<file path="src/rtl/axis_downsizer_pkt.sv">
// Wide-to-narrow AXI4-Stream converter: each input beat is emitted as up to RATIO
// narrow words. Word count and order are programmable, and TLAST is placed on the final word.
module axis_downsizer_pkt #(
  parameter int S_AXIS_TDATA_WIDTH = 128,
  parameter int M_AXIS_TDATA_WIDTH = 32
) (
  input  logic                          aclk,
  input  logic                          areset,
  input  logic [15:0]                   cfg_data,
  input  logic [S_AXIS_TDATA_WIDTH-1:0] s_axis_tdata,
  input  logic                          s_axis_tvalid,
  output logic                          s_axis_tready,
  input  logic                          s_axis_tlast,
  output logic [M_AXIS_TDATA_WIDTH-1:0] m_axis_tdata,
  output logic                          m_axis_tvalid,
  input  logic                          m_axis_tready,
  output logic                          m_axis_tlast
);

  localparam int RATIO      = S_AXIS_TDATA_WIDTH / M_AXIS_TDATA_WIDTH;
  localparam int CNTR_WIDTH = (RATIO > 1) ? $clog2(RATIO) : 1;
  localparam logic [CNTR_WIDTH-1:0] MAX_IDX = CNTR_WIDTH'(RATIO - 1);

  logic [CNTR_WIDTH-1:0]         cntr_q, cntr_d;
  logic [CNTR_WIDTH-1:0]         last_idx_q, last_idx_d;
  logic                          order_q, order_d;
  logic [M_AXIS_TDATA_WIDTH-1:0] tdata_q, tdata_d;
  logic                          tvalid_q, tvalid_d;
  logic                          tlast_q, tlast_d;

  logic [CNTR_WIDTH-1:0]         cfg_idx_s;
  logic [CNTR_WIDTH-1:0]         clamp_idx_s;
  logic [CNTR_WIDTH-1:0]         last_idx_s;
  logic                          order_s;
  logic [CNTR_WIDTH-1:0]         lane_s;
  logic [M_AXIS_TDATA_WIDTH-1:0] word_s;
  logic                          is_last_s;
  logic                          load_en_s;
  logic                          cfg_unused_s;

  assign cfg_idx_s    = cfg_data[CNTR_WIDTH-1:0];
  assign cfg_unused_s = ^cfg_data[14:CNTR_WIDTH];

  // A power-of-two RATIO cannot be exceeded by the index field, so only other ratios clamp.
  if ((1 << CNTR_WIDTH) == RATIO) begin : g_no_clamp
    assign clamp_idx_s = cfg_idx_s;
  end else begin : g_clamp
    assign clamp_idx_s = (cfg_idx_s > MAX_IDX) ? MAX_IDX : cfg_idx_s;
  end

  // Beat parameters: taken live from cfg_data on the first word, then from the latched copy.
  always_comb begin
    if (cntr_q == '0) begin
      last_idx_s = clamp_idx_s;
      order_s    = cfg_data[15];
    end else begin
      last_idx_s = last_idx_q;
      order_s    = order_q;
    end
  end

  // Lane selection and handshake terms.
  always_comb begin
    lane_s        = order_s ? (MAX_IDX - cntr_q) : cntr_q;
    word_s        = s_axis_tdata[int'(lane_s)*M_AXIS_TDATA_WIDTH +: M_AXIS_TDATA_WIDTH];
    is_last_s     = (cntr_q == last_idx_s);
    load_en_s     = ~tvalid_q | m_axis_tready;
    s_axis_tready = is_last_s & load_en_s;
  end

  // Next-state: advance the word counter and refill the output register on each load.
  always_comb begin
    last_idx_d = last_idx_s;
    order_d    = order_s;
    if (s_axis_tvalid && load_en_s) begin
      cntr_d  = is_last_s ? '0 : cntr_q + CNTR_WIDTH'(1);
      tdata_d = word_s;
      tlast_d = is_last_s & s_axis_tlast;
    end else begin
      cntr_d  = cntr_q;
      tdata_d = tdata_q;
      tlast_d = tlast_q;
    end
    if (load_en_s) begin
      tvalid_d = s_axis_tvalid;
    end else begin
      tvalid_d = tvalid_q;
    end
  end

  // State and output registers; reset abandons any partially emitted beat.
  always_ff @(posedge aclk or posedge areset) begin
    if (areset) begin
      cntr_q     <= '0;
      last_idx_q <= '0;
      order_q    <= 1'b0;
      tdata_q    <= '0;
      tvalid_q   <= 1'b0;
      tlast_q    <= 1'b0;
    end else begin
      cntr_q     <= cntr_d;
      last_idx_q <= last_idx_d;
      order_q    <= order_d;
      tdata_q    <= tdata_d;
      tvalid_q   <= tvalid_d;
      tlast_q    <= tlast_d;
    end
  end

  assign m_axis_tdata  = tdata_q;
  assign m_axis_tvalid = tvalid_q;
  assign m_axis_tlast  = tlast_q;

endmodule

</file>
<file path="config.mk">
export PLATFORM = asap7
export DESIGN_NAME = axis_downsizer_pkt
export DESIGN_NICKNAME = d
export VERILOG_FILES = /design/src/rtl/axis_downsizer_pkt.sv
export SDC_FILE = /design/constraint.sdc
export NUM_CORES = 1
export LEC_CHECK = 0
export BUFFER_PORTS_ARGS = -buffer_cell BUFx2_ASAP7_75t_R
export CAP_MARGIN = 20
export CORE_UTILIZATION = 56
export CORNER = BC
export DETAILED_ROUTE_END_ITERATION = 16
export PLACE_DENSITY = 0.89
export SLEW_MARGIN = 0
export SYNTH_ARGS = -nofsm -noshare
export SYNTH_HDL_FRONTEND = slang
export SYNTH_SLANG_ARGS = --single-unit
export TNS_END_PERCENT = 100
</file>
<file path="constraint.sdc">
# times in ps, capacitances in fF
create_clock -name aclk -period 260 [get_ports aclk]
set_clock_uncertainty 5 [all_clocks]
set_input_delay 26 -clock aclk [delete_from_list [all_inputs] [get_ports aclk]]
set_output_delay 26 -clock aclk [all_outputs]
set_load 3 [all_outputs]
</file>
==> run summary, run 1 <==
TritonCTS Sinks: 39
CP Max Fanout: 31
startpoint type of the worst setup path: flop
largest family of logic cells by synthesized area: compound AO/OA/AOI/OAI gates
Worst slew margin: 71.2%
# rows: 38
register bit count reported by yosys: 39
hold crit path type: in -> reg
final setup fails: 0
fraction of layout cells with a size suffix above 1: 51.3%
Antenna diodes: 0
PD cells: 28000 nW/µm²
area delta synth->final: 23.1%
Pre-antenna DRT Iters: 5
Skew-Pair Late Insertion Delay: 41 ps
die height: 12.5 µm
Fmax: 4.14 GHz
CTS Buf Count: 5
num ports: 184
vias: 5898
setup TNS: 0 ps
Data arrival, critical path: 210 ps
Routed wire per std cell: 2.29 µm
most frequent cells in the layout: BUFx2, AND2x2, AO21x1
count of input and output buffers: 170
Max Slew Vio Count: 0
Initial Util: 57.5%
clock slew at reported path FFs: 29 ps
synthesized-area fraction occupied by adder cells: 0%
drt via density: 7.94
post-layout minimum cycle time: 241 ps
GPL Wtd Cong: 0.548
post-synthesis instance total: 484
Worst Reg-to-Reg Cells: 6
utilization after layout: 70.8%
CTS H-Tree Depth: 2
Setup crit end kind: output port
Core ar.: 107 µm²
total track usage: 13.0%
total die area: 156 µm²
Compound-Gate Fraction of Synth Area: 44.0%
max-cap violations: 0
simple-gate area share of the yosys netlist: 20.6%
final wirelength: 1700 µm
Root Buffer: BUFx2
first-pass GRT wire length: 2600 µm
commonest non-fill, non-tap cell in the layout: BUFx2
detailed placer's ending HPWL: 1220 µm
Setup Crit Path Kind: reg -> out
Fin. Hold Viols: 0
pin count of the biggest net entering global routing: 40
width of the die: 12.5 µm
sequential cell area fraction in the yosys report: 24.0%
CTS tree: done
Synth Warn #: 1
final net count: 815
total grt overflow: 0
Worst VDD drop: 0.0110 V
Syn Area/Cell: 0.127 µm²
RSZ-0062 raised after global routing: no
Netlist cell types: 27
Worst EP required: 229 ps
DR iter-0 viols: 162
Post-Syn Area: 61.5 µm²
hold path depth: 3
Worst Max-Slew Pin Slew: 92.1 ps
CTS Buffer Depth: 2
DRC: 0
Post-DRT Antenna Nets: 0
vias in the first global route: 5751
leak pwr: 0.0390 µW
final cycle utilization of the critical path: 92.8%
xor-xnor portion of the synthesized cell area: 0.261%
status: finished clean
==> layout make-up <==
class | count | area [µm²]
clock buffers | 7 | 0.773
clock inverters | 1 | 0.0729
fillers | 576 | 31.2
inverters | 40 | 1.76
multi-input cells | 349 | 39.9
flip-flops and latches | 39 | 14.8
well taps | 76 | 2.22
tie cells | 39 | 1.71
repair buffers | 192 | 14.5
==> registers in the layout, indices dropped and copies added (netlist names) <==
name / flops
m_axis_tdata: 32
cntr_q: 2
m_axis_tlast: 1
m_axis_tvalid: 1
last_idx_q: 2
order_q: 1
==> layer usage <==
metal | global-route usage [%] | vias to the layer above | wire [µm]
M4 | 4.01 | 129 | 257
M3 | 28.6 | 596 | 867
M1 | - | 2148 | -
M5 | 5.20 | 0 | 117
M7 | 0 | - | 0
M2 | 25.6 | 3025 | 460
M6 | 0 | 0 | 0
==> worst max-delay path: stages, from the launching register on <==
cell and delay (ps):
DFFASRHQNx1 59, BUFx3 35, OR3x1 28, AO31x2 20, NOR2x1 8, BUFx2 17
==> kinds of logic (layout without fill, tap and decap cells) <==
kind of cell,Yosys count,in the layout
DFF,39,39
xor gates and xnor gates,1,1
and+or+nand+nor,144,144
buffers and inverters,95,240
AOI/OAI and AO/OA,204,204
other,1,39
==> report_power, final <==
group	switching [µW]	total, µW	internal [µW]
clock	80.9	152	71.6
sequential	54.5	453	398
combinational	771	1520	747
total	906	2120	1220
==> cells in the mapped netlist <==
| library cell | count | share of area [%] |
|---|---|---|
| AND2x2 | 67 | 9.5 |
| AND3x1 | 66 | 9.4 |
| AO21x1 | 67 | 9.5 |
| AO221x1 | 32 | 7.6 |
| AO31x2 | 1 | 0.38 |
| AO32x1 | 32 | 6.1 |
| BUFx12f | 1 | 0.43 |
| BUFx2 | 35 | 4.1 |
| BUFx3 | 5 | 0.71 |
| BUFx4f | 9 | 1.7 |
| BUFx6f | 5 | 1.2 |
| DFFASRHQNx1 | 39 | 24 |
| INVx1 | 39 | 2.8 |
| INVx2 | 1 | 0.095 |
| NAND2x1 | 3 | 0.43 |
| NOR2x1 | 3 | 0.43 |
| NOR2x2 | 1 | 0.24 |
| OA211x2 | 1 | 0.19 |
| OA21x2 | 5 | 0.83 |
| OA22x2 | 32 | 7.6 |
| OA31x2 | 32 | 11 |
| OAI21x1 | 1 | 0.19 |
| OAI22x1 | 1 | 0.24 |
| OR2x2 | 1 | 0.14 |
| OR3x1 | 3 | 0.43 |
| TIEHIx1 | 1 | 0.071 |
| XOR2x2 | 1 | 0.26 |
==> repair_timing <==
| action | 4_1_cts | 5_1_grt |
|---|---|---|
| setup endpoints to repair | 0 | 1 |
| resized for setup | 0 | 0 |
| hold endpoints to repair | 2 | 0 |
| hold buffers | 2 | 0 |
| setup buffers | 0 | 3 |
==> stage by stage <==
| stage | worst slack [ps] | instance area, µm² | hold slack, ps | instances | total power (µW) |
|---|---|---|---|---|---|
| floorplan | 85.0 | 63.1 | 25.0 | 522 | 1770 |
| global placement | 49.3 | 74.4 | 33.8 | 730 | 1940 |
| detailed placement | 47.0 | 74.4 | 33.8 | 730 | 1960 |
| CTS | 4.71 | 75.4 | 0.204 | 740 | 2110 |
| global route | 13.1 | 75.7 | 0.485 | 743 | 2190 |
| finish | 18.6 | 75.7 | 1.29 | 743 | 2120 |
==> path summary, 6_finish.rpt <==
kind                         startpoint               end  slack (ps)
min                         cfg_data[0]     last_idx_q[0]           1
max in group asynchronous        areset  m_axis_tdata[31]         222
min in group asynchronous        areset  m_axis_tdata[22]           7
max reg2reg                   cntr_q[0]  m_axis_tdata[23]          48
max                           cntr_q[0]     s_axis_tready          19
min reg2reg                m_axis_tlast      m_axis_tlast          35
Note: power is estimated with default switching activity, not from simulation.
==> run 2: changes to the inputs <==
--- a/config.mk
+++ b/config.mk
@@ -7,10 +7,10 @@
 export LEC_CHECK = 0
 export BUFFER_PORTS_ARGS = -buffer_cell BUFx2_ASAP7_75t_R
 export CAP_MARGIN = 20
-export CORE_UTILIZATION = 56
+export CORE_UTILIZATION = 52
 export CORNER = BC
 export DETAILED_ROUTE_END_ITERATION = 16
-export PLACE_DENSITY = 0.89
+export PLACE_DENSITY = 0.84
 export SLEW_MARGIN = 0
 export SYNTH_ARGS = -nofsm -noshare
 export SYNTH_HDL_FRONTEND = slang
==> constraint.sdc (replaced) <==
# times in ps, capacitances in fF
create_clock -name aclk -period 240 [get_ports aclk]
set_clock_uncertainty 5 [all_clocks]
set_input_delay 24 -clock aclk [delete_from_list [all_inputs] [get_ports aclk]]
set_output_delay 24 -clock aclk [all_outputs]
set_load 3 [all_outputs]
==> run summary, run 2 (synthesis results as in run 1) <==
status: finished, violations left
violated checks: hold timing
first-pass GRT wire length: 2660 µm (+2.0%)
total die area: 166 µm² (+6.4%)
CTS Buffer Depth: 2 (unchanged)
Max Slew Vio Count: 0 (unchanged)
CTS Buf Count: 5 (unchanged)
die height: 12.9 µm (+3.2%)
Fillers: 633 (+9.9%)
total track usage: 12.3% (-0.77 points)
reg2reg setup slack: 14 ps (-33 ps)
CP Max Fanout: 40 (+29%)
final wirelength: 1700 µm (-0.12%)
Skew-Pair Late Insertion Delay: 43 ps (+2 ps)
fraction of layout cells with a size suffix above 1: 51.3% (unchanged)
Worst slew margin: 69.0% (-2.2 points)
clock slew at reported path FFs: 20 ps (-10 ps)
hold_ws: -0.174 ps (-1.47 ps)
crit-path leading delay family: flip-flops
setup TNS: 0 ps (unchanged)
utilization after layout: 66.7% (-4.1 points)
Data arrival, critical path: 197 ps (-13 ps)
pin count of the biggest net entering global routing: 69 (+73%)
RSZ-0062 raised after global routing: no
# rows: 39 (+2.6%)
width of the die: 12.9 µm (+3.2%)
Fin. Hold Viols: 2 (+2)
Worst Reg-to-Reg Cells: 6 (unchanged)
Setup crit end kind: output port
final net count: 815 (unchanged)
post-layout minimum cycle time: 226 ps
leak pwr: 0.0391 µW (+0.26%)
TritonCTS Sinks: 39 (unchanged)
Setup Crit Path Kind: reg -> out
total grt overflow: 0 (unchanged)
GPL Wtd Cong: 0.542 (-1.2%)
final setup fails: 0 (unchanged)
detailed placer's ending HPWL: 1190 µm (-2.8%)
Routed wire per std cell: 2.28 µm (-0.39%)
DRC: 0 (unchanged)
Core ar.: 114 µm² (+6.4%)
Initial Util: 54.1% (-3.4 points)
critical path depth in cells: 5 (unchanged)
most frequent cells in the layout: BUFx2, AND2x2, AO21x1
final cycle utilization of the critical path: 94.3%
Worst VDD drop: 0.0117 V (+6.5%)
Fmax: 4.42 GHz
WP buf/inv: 2 (unchanged)
Antenna diodes: 0 (unchanged)
Slowest cell on crit path: DFFASRHQNx1
vias in the first global route: 5741 (-0.17%)
max reg flops: 32 (unchanged)
Worst Max-Slew Pin Slew: 99.2 ps (+7.12 ps)
CTS tree: done
Worst path max stage delay: 55 ps (-4 ps)
max-cap violations: 0 (unchanged)
worst-path cell chain: BUFx6f -> OR3x1 -> AO31x2 -> NOR2x1 -> BUFx2
commonest non-fill, non-tap cell in the layout: BUFx2
hold crit path type: in -> async
PD cells: 30400 nW/µm² (+8.5%)
Pre-antenna DRT Iters: 4 (-1)
num ports: 184 (unchanged)
CTS H-Tree Depth: 2 (unchanged)
DR iter-0 viols: 169 (+4.3%)
startpoint type of the worst setup path: flop
Worst Setup SP: cntr_q[0]
vias: 5919 (+0.36%)
Setup crit end: s_axis_tready
reg-to-reg startpoint: cntr_q[0]
Post-DRT Antenna Nets: 0 (unchanged)
count of input and output buffers: 170 (unchanged)
area delta synth->final: 23.4%
drt via density: 7.94 (about the same)
worst r2r dst: m_axis_tdata[27]
Root Buffer: BUFx4
Worst EP required: 211 ps (-18 ps)
## run 2: area by class of cell
| cell class | count | area (µm²) | share of cell area (%) |
|---|---|---|---|
| Timing Repair Buffer | 192 | 14.5 | 19.2 |
| Tap cell | 78 | 2.27 | 3.00 |
| Inverter | 40 | 1.76 | 2.33 |
| Clock buffer | 7 | 0.860 | 1.13 |
| Sequential cell | 39 | 14.8 | 19.5 |
| Clock inverter | 1 | 0.0875 | 0.115 |
| Tie cell | 39 | 1.71 | 2.25 |
| Multi-Input combinational cell | 349 | 39.9 | 52.5 |
## run 2: worst min-delay path by stage
stage	startpoint	end	slack, ps
floorplan	s_axis_tlast	m_axis_tlast	23
global placement	m_axis_tlast	m_axis_tlast	34
detailed placement	m_axis_tlast	m_axis_tlast	34
CTS	m_axis_tready	m_axis_tvalid	0.1
global route	s_axis_tlast	m_axis_tlast	0.03
finish	areset	m_axis_tdata[15]	-0.2
## run 2: worst register-to-register path: cells and delay by family, from the launching register on
kind	cells	stage delay [ps]
flops	1	55
compound gates	3	57
buf+inv	2	48
simple gates	1	56
## run 2: power breakdown
part	switching [µW]	internal (µW)
Sequential	57.9	432
Clock	89.8	90.0
Combinational	833	807
## run 2: through the flow
stage | total power, µW | hold WS, ps | cell area, µm² | cells | worst slack [ps]
after global placement | 2100 | 34.1 | 74.4 | 730 | 28.4
after CTS | 2300 | 0.117 | 75.8 | 744 | 11.6
after floorplan | 1920 | 23.0 | 63.1 | 522 | 65.9
final | 2310 | -0.174 | 75.9 | 745 | 13.7
after detailed placement | 2120 | 34.1 | 74.4 | 730 | 26.9
after global routing | 2390 | 0.0347 | 75.9 | 745 | 4.79
## run 2: repair_timing
action,in CTS,in global routing
endpoints found under the setup margin,1,0
resized for setup,0,0
setup buffers,2,0
hold buffers,4,1
hold endpoints to repair,4,1
## run 2: metal layers
layer | global-route usage, % | up-vias | wire length (µm)
M7 | 0 | - | 0
M6 | 0 | 0 | 0
M5 | 4.22 | 0 | 104
M4 | 3.58 | 115 | 261
M3 | 26.0 | 588 | 830
M2 | 25.9 | 3068 | 504
M1 | - | 2148 | -
==> run 3: changes to the inputs <==
--- a/config.mk
+++ b/config.mk
@@ -7,6 +7,7 @@
 export LEC_CHECK = 0
 export BUFFER_PORTS_ARGS = -buffer_cell BUFx2_ASAP7_75t_R
 export CAP_MARGIN = 20
+export CORE_MARGIN = 1.2
 export CORE_UTILIZATION = 52
 export CORNER = BC
 export DETAILED_ROUTE_END_ITERATION = 16
==> run summary, run 3 (synthesis results as in run 1) <==
status: finished, violations left
violated checks: setup timing
most frequent cells in the layout: BUFx2, AND2x2, AO21x1
Worst Reg-to-Reg Cells: 7 (+1)
DR iter-0 viols: 216 (+28%)
Clock power frac: 9.3% (+1.5 points)
Worst EP required: 274 ps (+63 ps)
CTS Buf Count: 5 (unchanged)
Post-DRT Antenna Nets: 0 (unchanged)
final cycle utilization of the critical path: 104% (+9.2 points)
Worst slew margin: 57.2% (-12 points)
die height: 13.3 µm (+3.1%)
drt via density: 7.97 (+0.34%)
CTS tree: done
Setup crit end kind: flop
total die area: 176 µm² (+6.3%)
Gate power share: 70.6% (-0.4 points)
DRC: 0 (unchanged)
total track usage: 11.2% (-1.0 points)
commonest non-fill, non-tap cell in the layout: BUFx2
TritonCTS Sinks: 39 (unchanged)
Placed Area: 74.5 µm² (+0.16%)
Initial Util: 54.1% (unchanged)
detailed placer's ending HPWL: 1220 µm (+2.8%)
area delta synth->final: 24.7%
max-cap violations: 0 (unchanged)
count of input and output buffers: 170 (unchanged)
first-pass GRT wire length: 2630 µm (-0.94%)
final net count: 820 (+0.61%)
pre-CTS setup slack: 38.0 ps (+11.1 ps)
CTS H-Tree Depth: 2 (unchanged)
max reg flops: 32 (unchanged)
Fin. Hold Viols: 0 (-2)
Fillers: 605 (-4.4%)
width of the die: 13.3 µm (+3.1%)
WL M3: 876 µm (+5.5%)
total grt overflow: 0 (unchanged)
Pre-antenna DRT Iters: 4 (unchanged)
leak pwr: 0.0399 µW (+2.2%)
hold_ws: 0.753 ps (+0.927 ps)
PD cells: 31200 nW/µm² (+2.4%)
sequential share of power: 20.2% (-1.0 points)
fraction of layout cells with a size suffix above 1: 51.6% (+0.36 points)
Psw: 991 µW (+1.1%)
startpoint type of the worst setup path: flop
Final Power: 2390 µW (+3.5%)
RSZ-0062 raised after global routing: no
Power Internal: 1400 µW (+5.2%)
setup TNS: -42.8 ps (-42.8 ps)
post-layout minimum cycle time: 248 ps (+22.1 ps)
# rows: 39 (unchanged)
Max Slew Vio Count: 0 (unchanged)
Setup Crit Path Kind: reg -> reg
Worst VDD drop: 0.0118 V (+1.3%)
final wirelength: 1760 µm (+3.5%)
WL M4: 254 µm (-2.7%)
CTS Buffer Depth: 2 (unchanged)
hold path depth: 4
vias: 5979 (+1.0%)
num ports: 184 (unchanged)
Root Buffer: BUFx4
Worst Max-Slew Pin Slew: 137 ps (+37.8 ps)
Core ar.: 114 µm² (unchanged)
final setup fails: 8 (+8)
Switching Share: 41.5% (-0.97 points)
reg2reg setup slack: -8 ps (-23 ps)
WL M2: 508 µm (+0.79%)
GPL Wtd Cong: 0.544 (+0.30%)
Skew-Pair Late Insertion Delay: 43 ps (about the same)
Antenna diodes: 0 (unchanged)
Finished Cell Area: 76.7 µm² (+1.1%)
clock slew at reported path FFs: 20 ps (about the same)
pin count of the biggest net entering global routing: 77 (+12%)
Routed wire per std cell: 2.35 µm (+2.8%)
CP Max Fanout: 76 (+90%)
Fmax: 4.03 GHz (-8.9%)
hold crit path type: in -> reg
vias in the first global route: 5680 (-1.1%)
Data arrival, critical path: 282 ps (+85 ps)
Final WS setup: -8.41 ps (-22.1 ps)
-- run 3: cell count changes in the layout (fill, tap and decap cells not counted), sizes merged --
cell  change
BUF       +6
INV       -1
-- run 3: power by group through the flow --
stage | Clock (µW) | Sequential (µW) | Combinational [µW]
final | 221 | 482 | 1690
after global routing | 230 | 487 | 1740
after CTS | 222 | 481 | 1650
after detailed placement | 0 | 491 | 1640
after global placement | 0 | 489 | 1610
after floorplan | 0 | 483 | 1440
-- run 3: stage by stage --
stage,utilization [%],cells
after floorplan,-,522
after global placement,65.5,732
after detailed placement,65.5,732
after CTS,67.0,746
after global routing,67.4,750
final,67.4,750
-- run 3: metal layers --
metal / up-vias / GRT usage [%]
M1: 2158 / -
M2: 3123 / 22.8
M3: 576 / 23.7
M4: 120 / 3.53
M5: 2 / 4.63
M6: 0 / 0
M7: - / 0
-- run 3: repair_timing --
item                       4_1_cts  5_1_grt
hold endpoints to repair         4        0
setup buffers                    1        4
setup endpoints to repair        1        1
pin swaps                        0        1
resized for setup                0        3
hold buffers                     5        0
-- run 3: area by class of cell --
type	count	area (µm²)	share of cell area, %
Multi-Input combinational cell	349	39.9	52.0
Sequential cell	39	14.8	19.3
Inverter	40	1.76	2.30
Tap cell	78	2.27	2.97
Timing Repair Buffer	197	15.1	19.7
Clock buffer	8	1.21	1.58
Tie cell	39	1.71	2.22
-- run 3: worst paths after layout --
| path | start | end |
|---|---|---|
| min reg2reg | m_axis_tlast | m_axis_tlast |
| max in group asynchronous | areset | m_axis_tdata[9] |
| min | s_axis_tlast | m_axis_tlast |
| max reg2reg | cntr_q[0] | m_axis_tdata[18] |
| min in group asynchronous | areset | m_axis_tdata[21] |
| max | cntr_q[0] | m_axis_tdata[18] |
-- run 3: worst max-delay path: stages, from the launching register on --
cell	delay (ps)
DFFASRHQNx1	53
BUFx3	19
BUFx3	14
BUFx6f	18
AND2x2	38
AO21x1	16
AO221x1	22
OA22x2	19
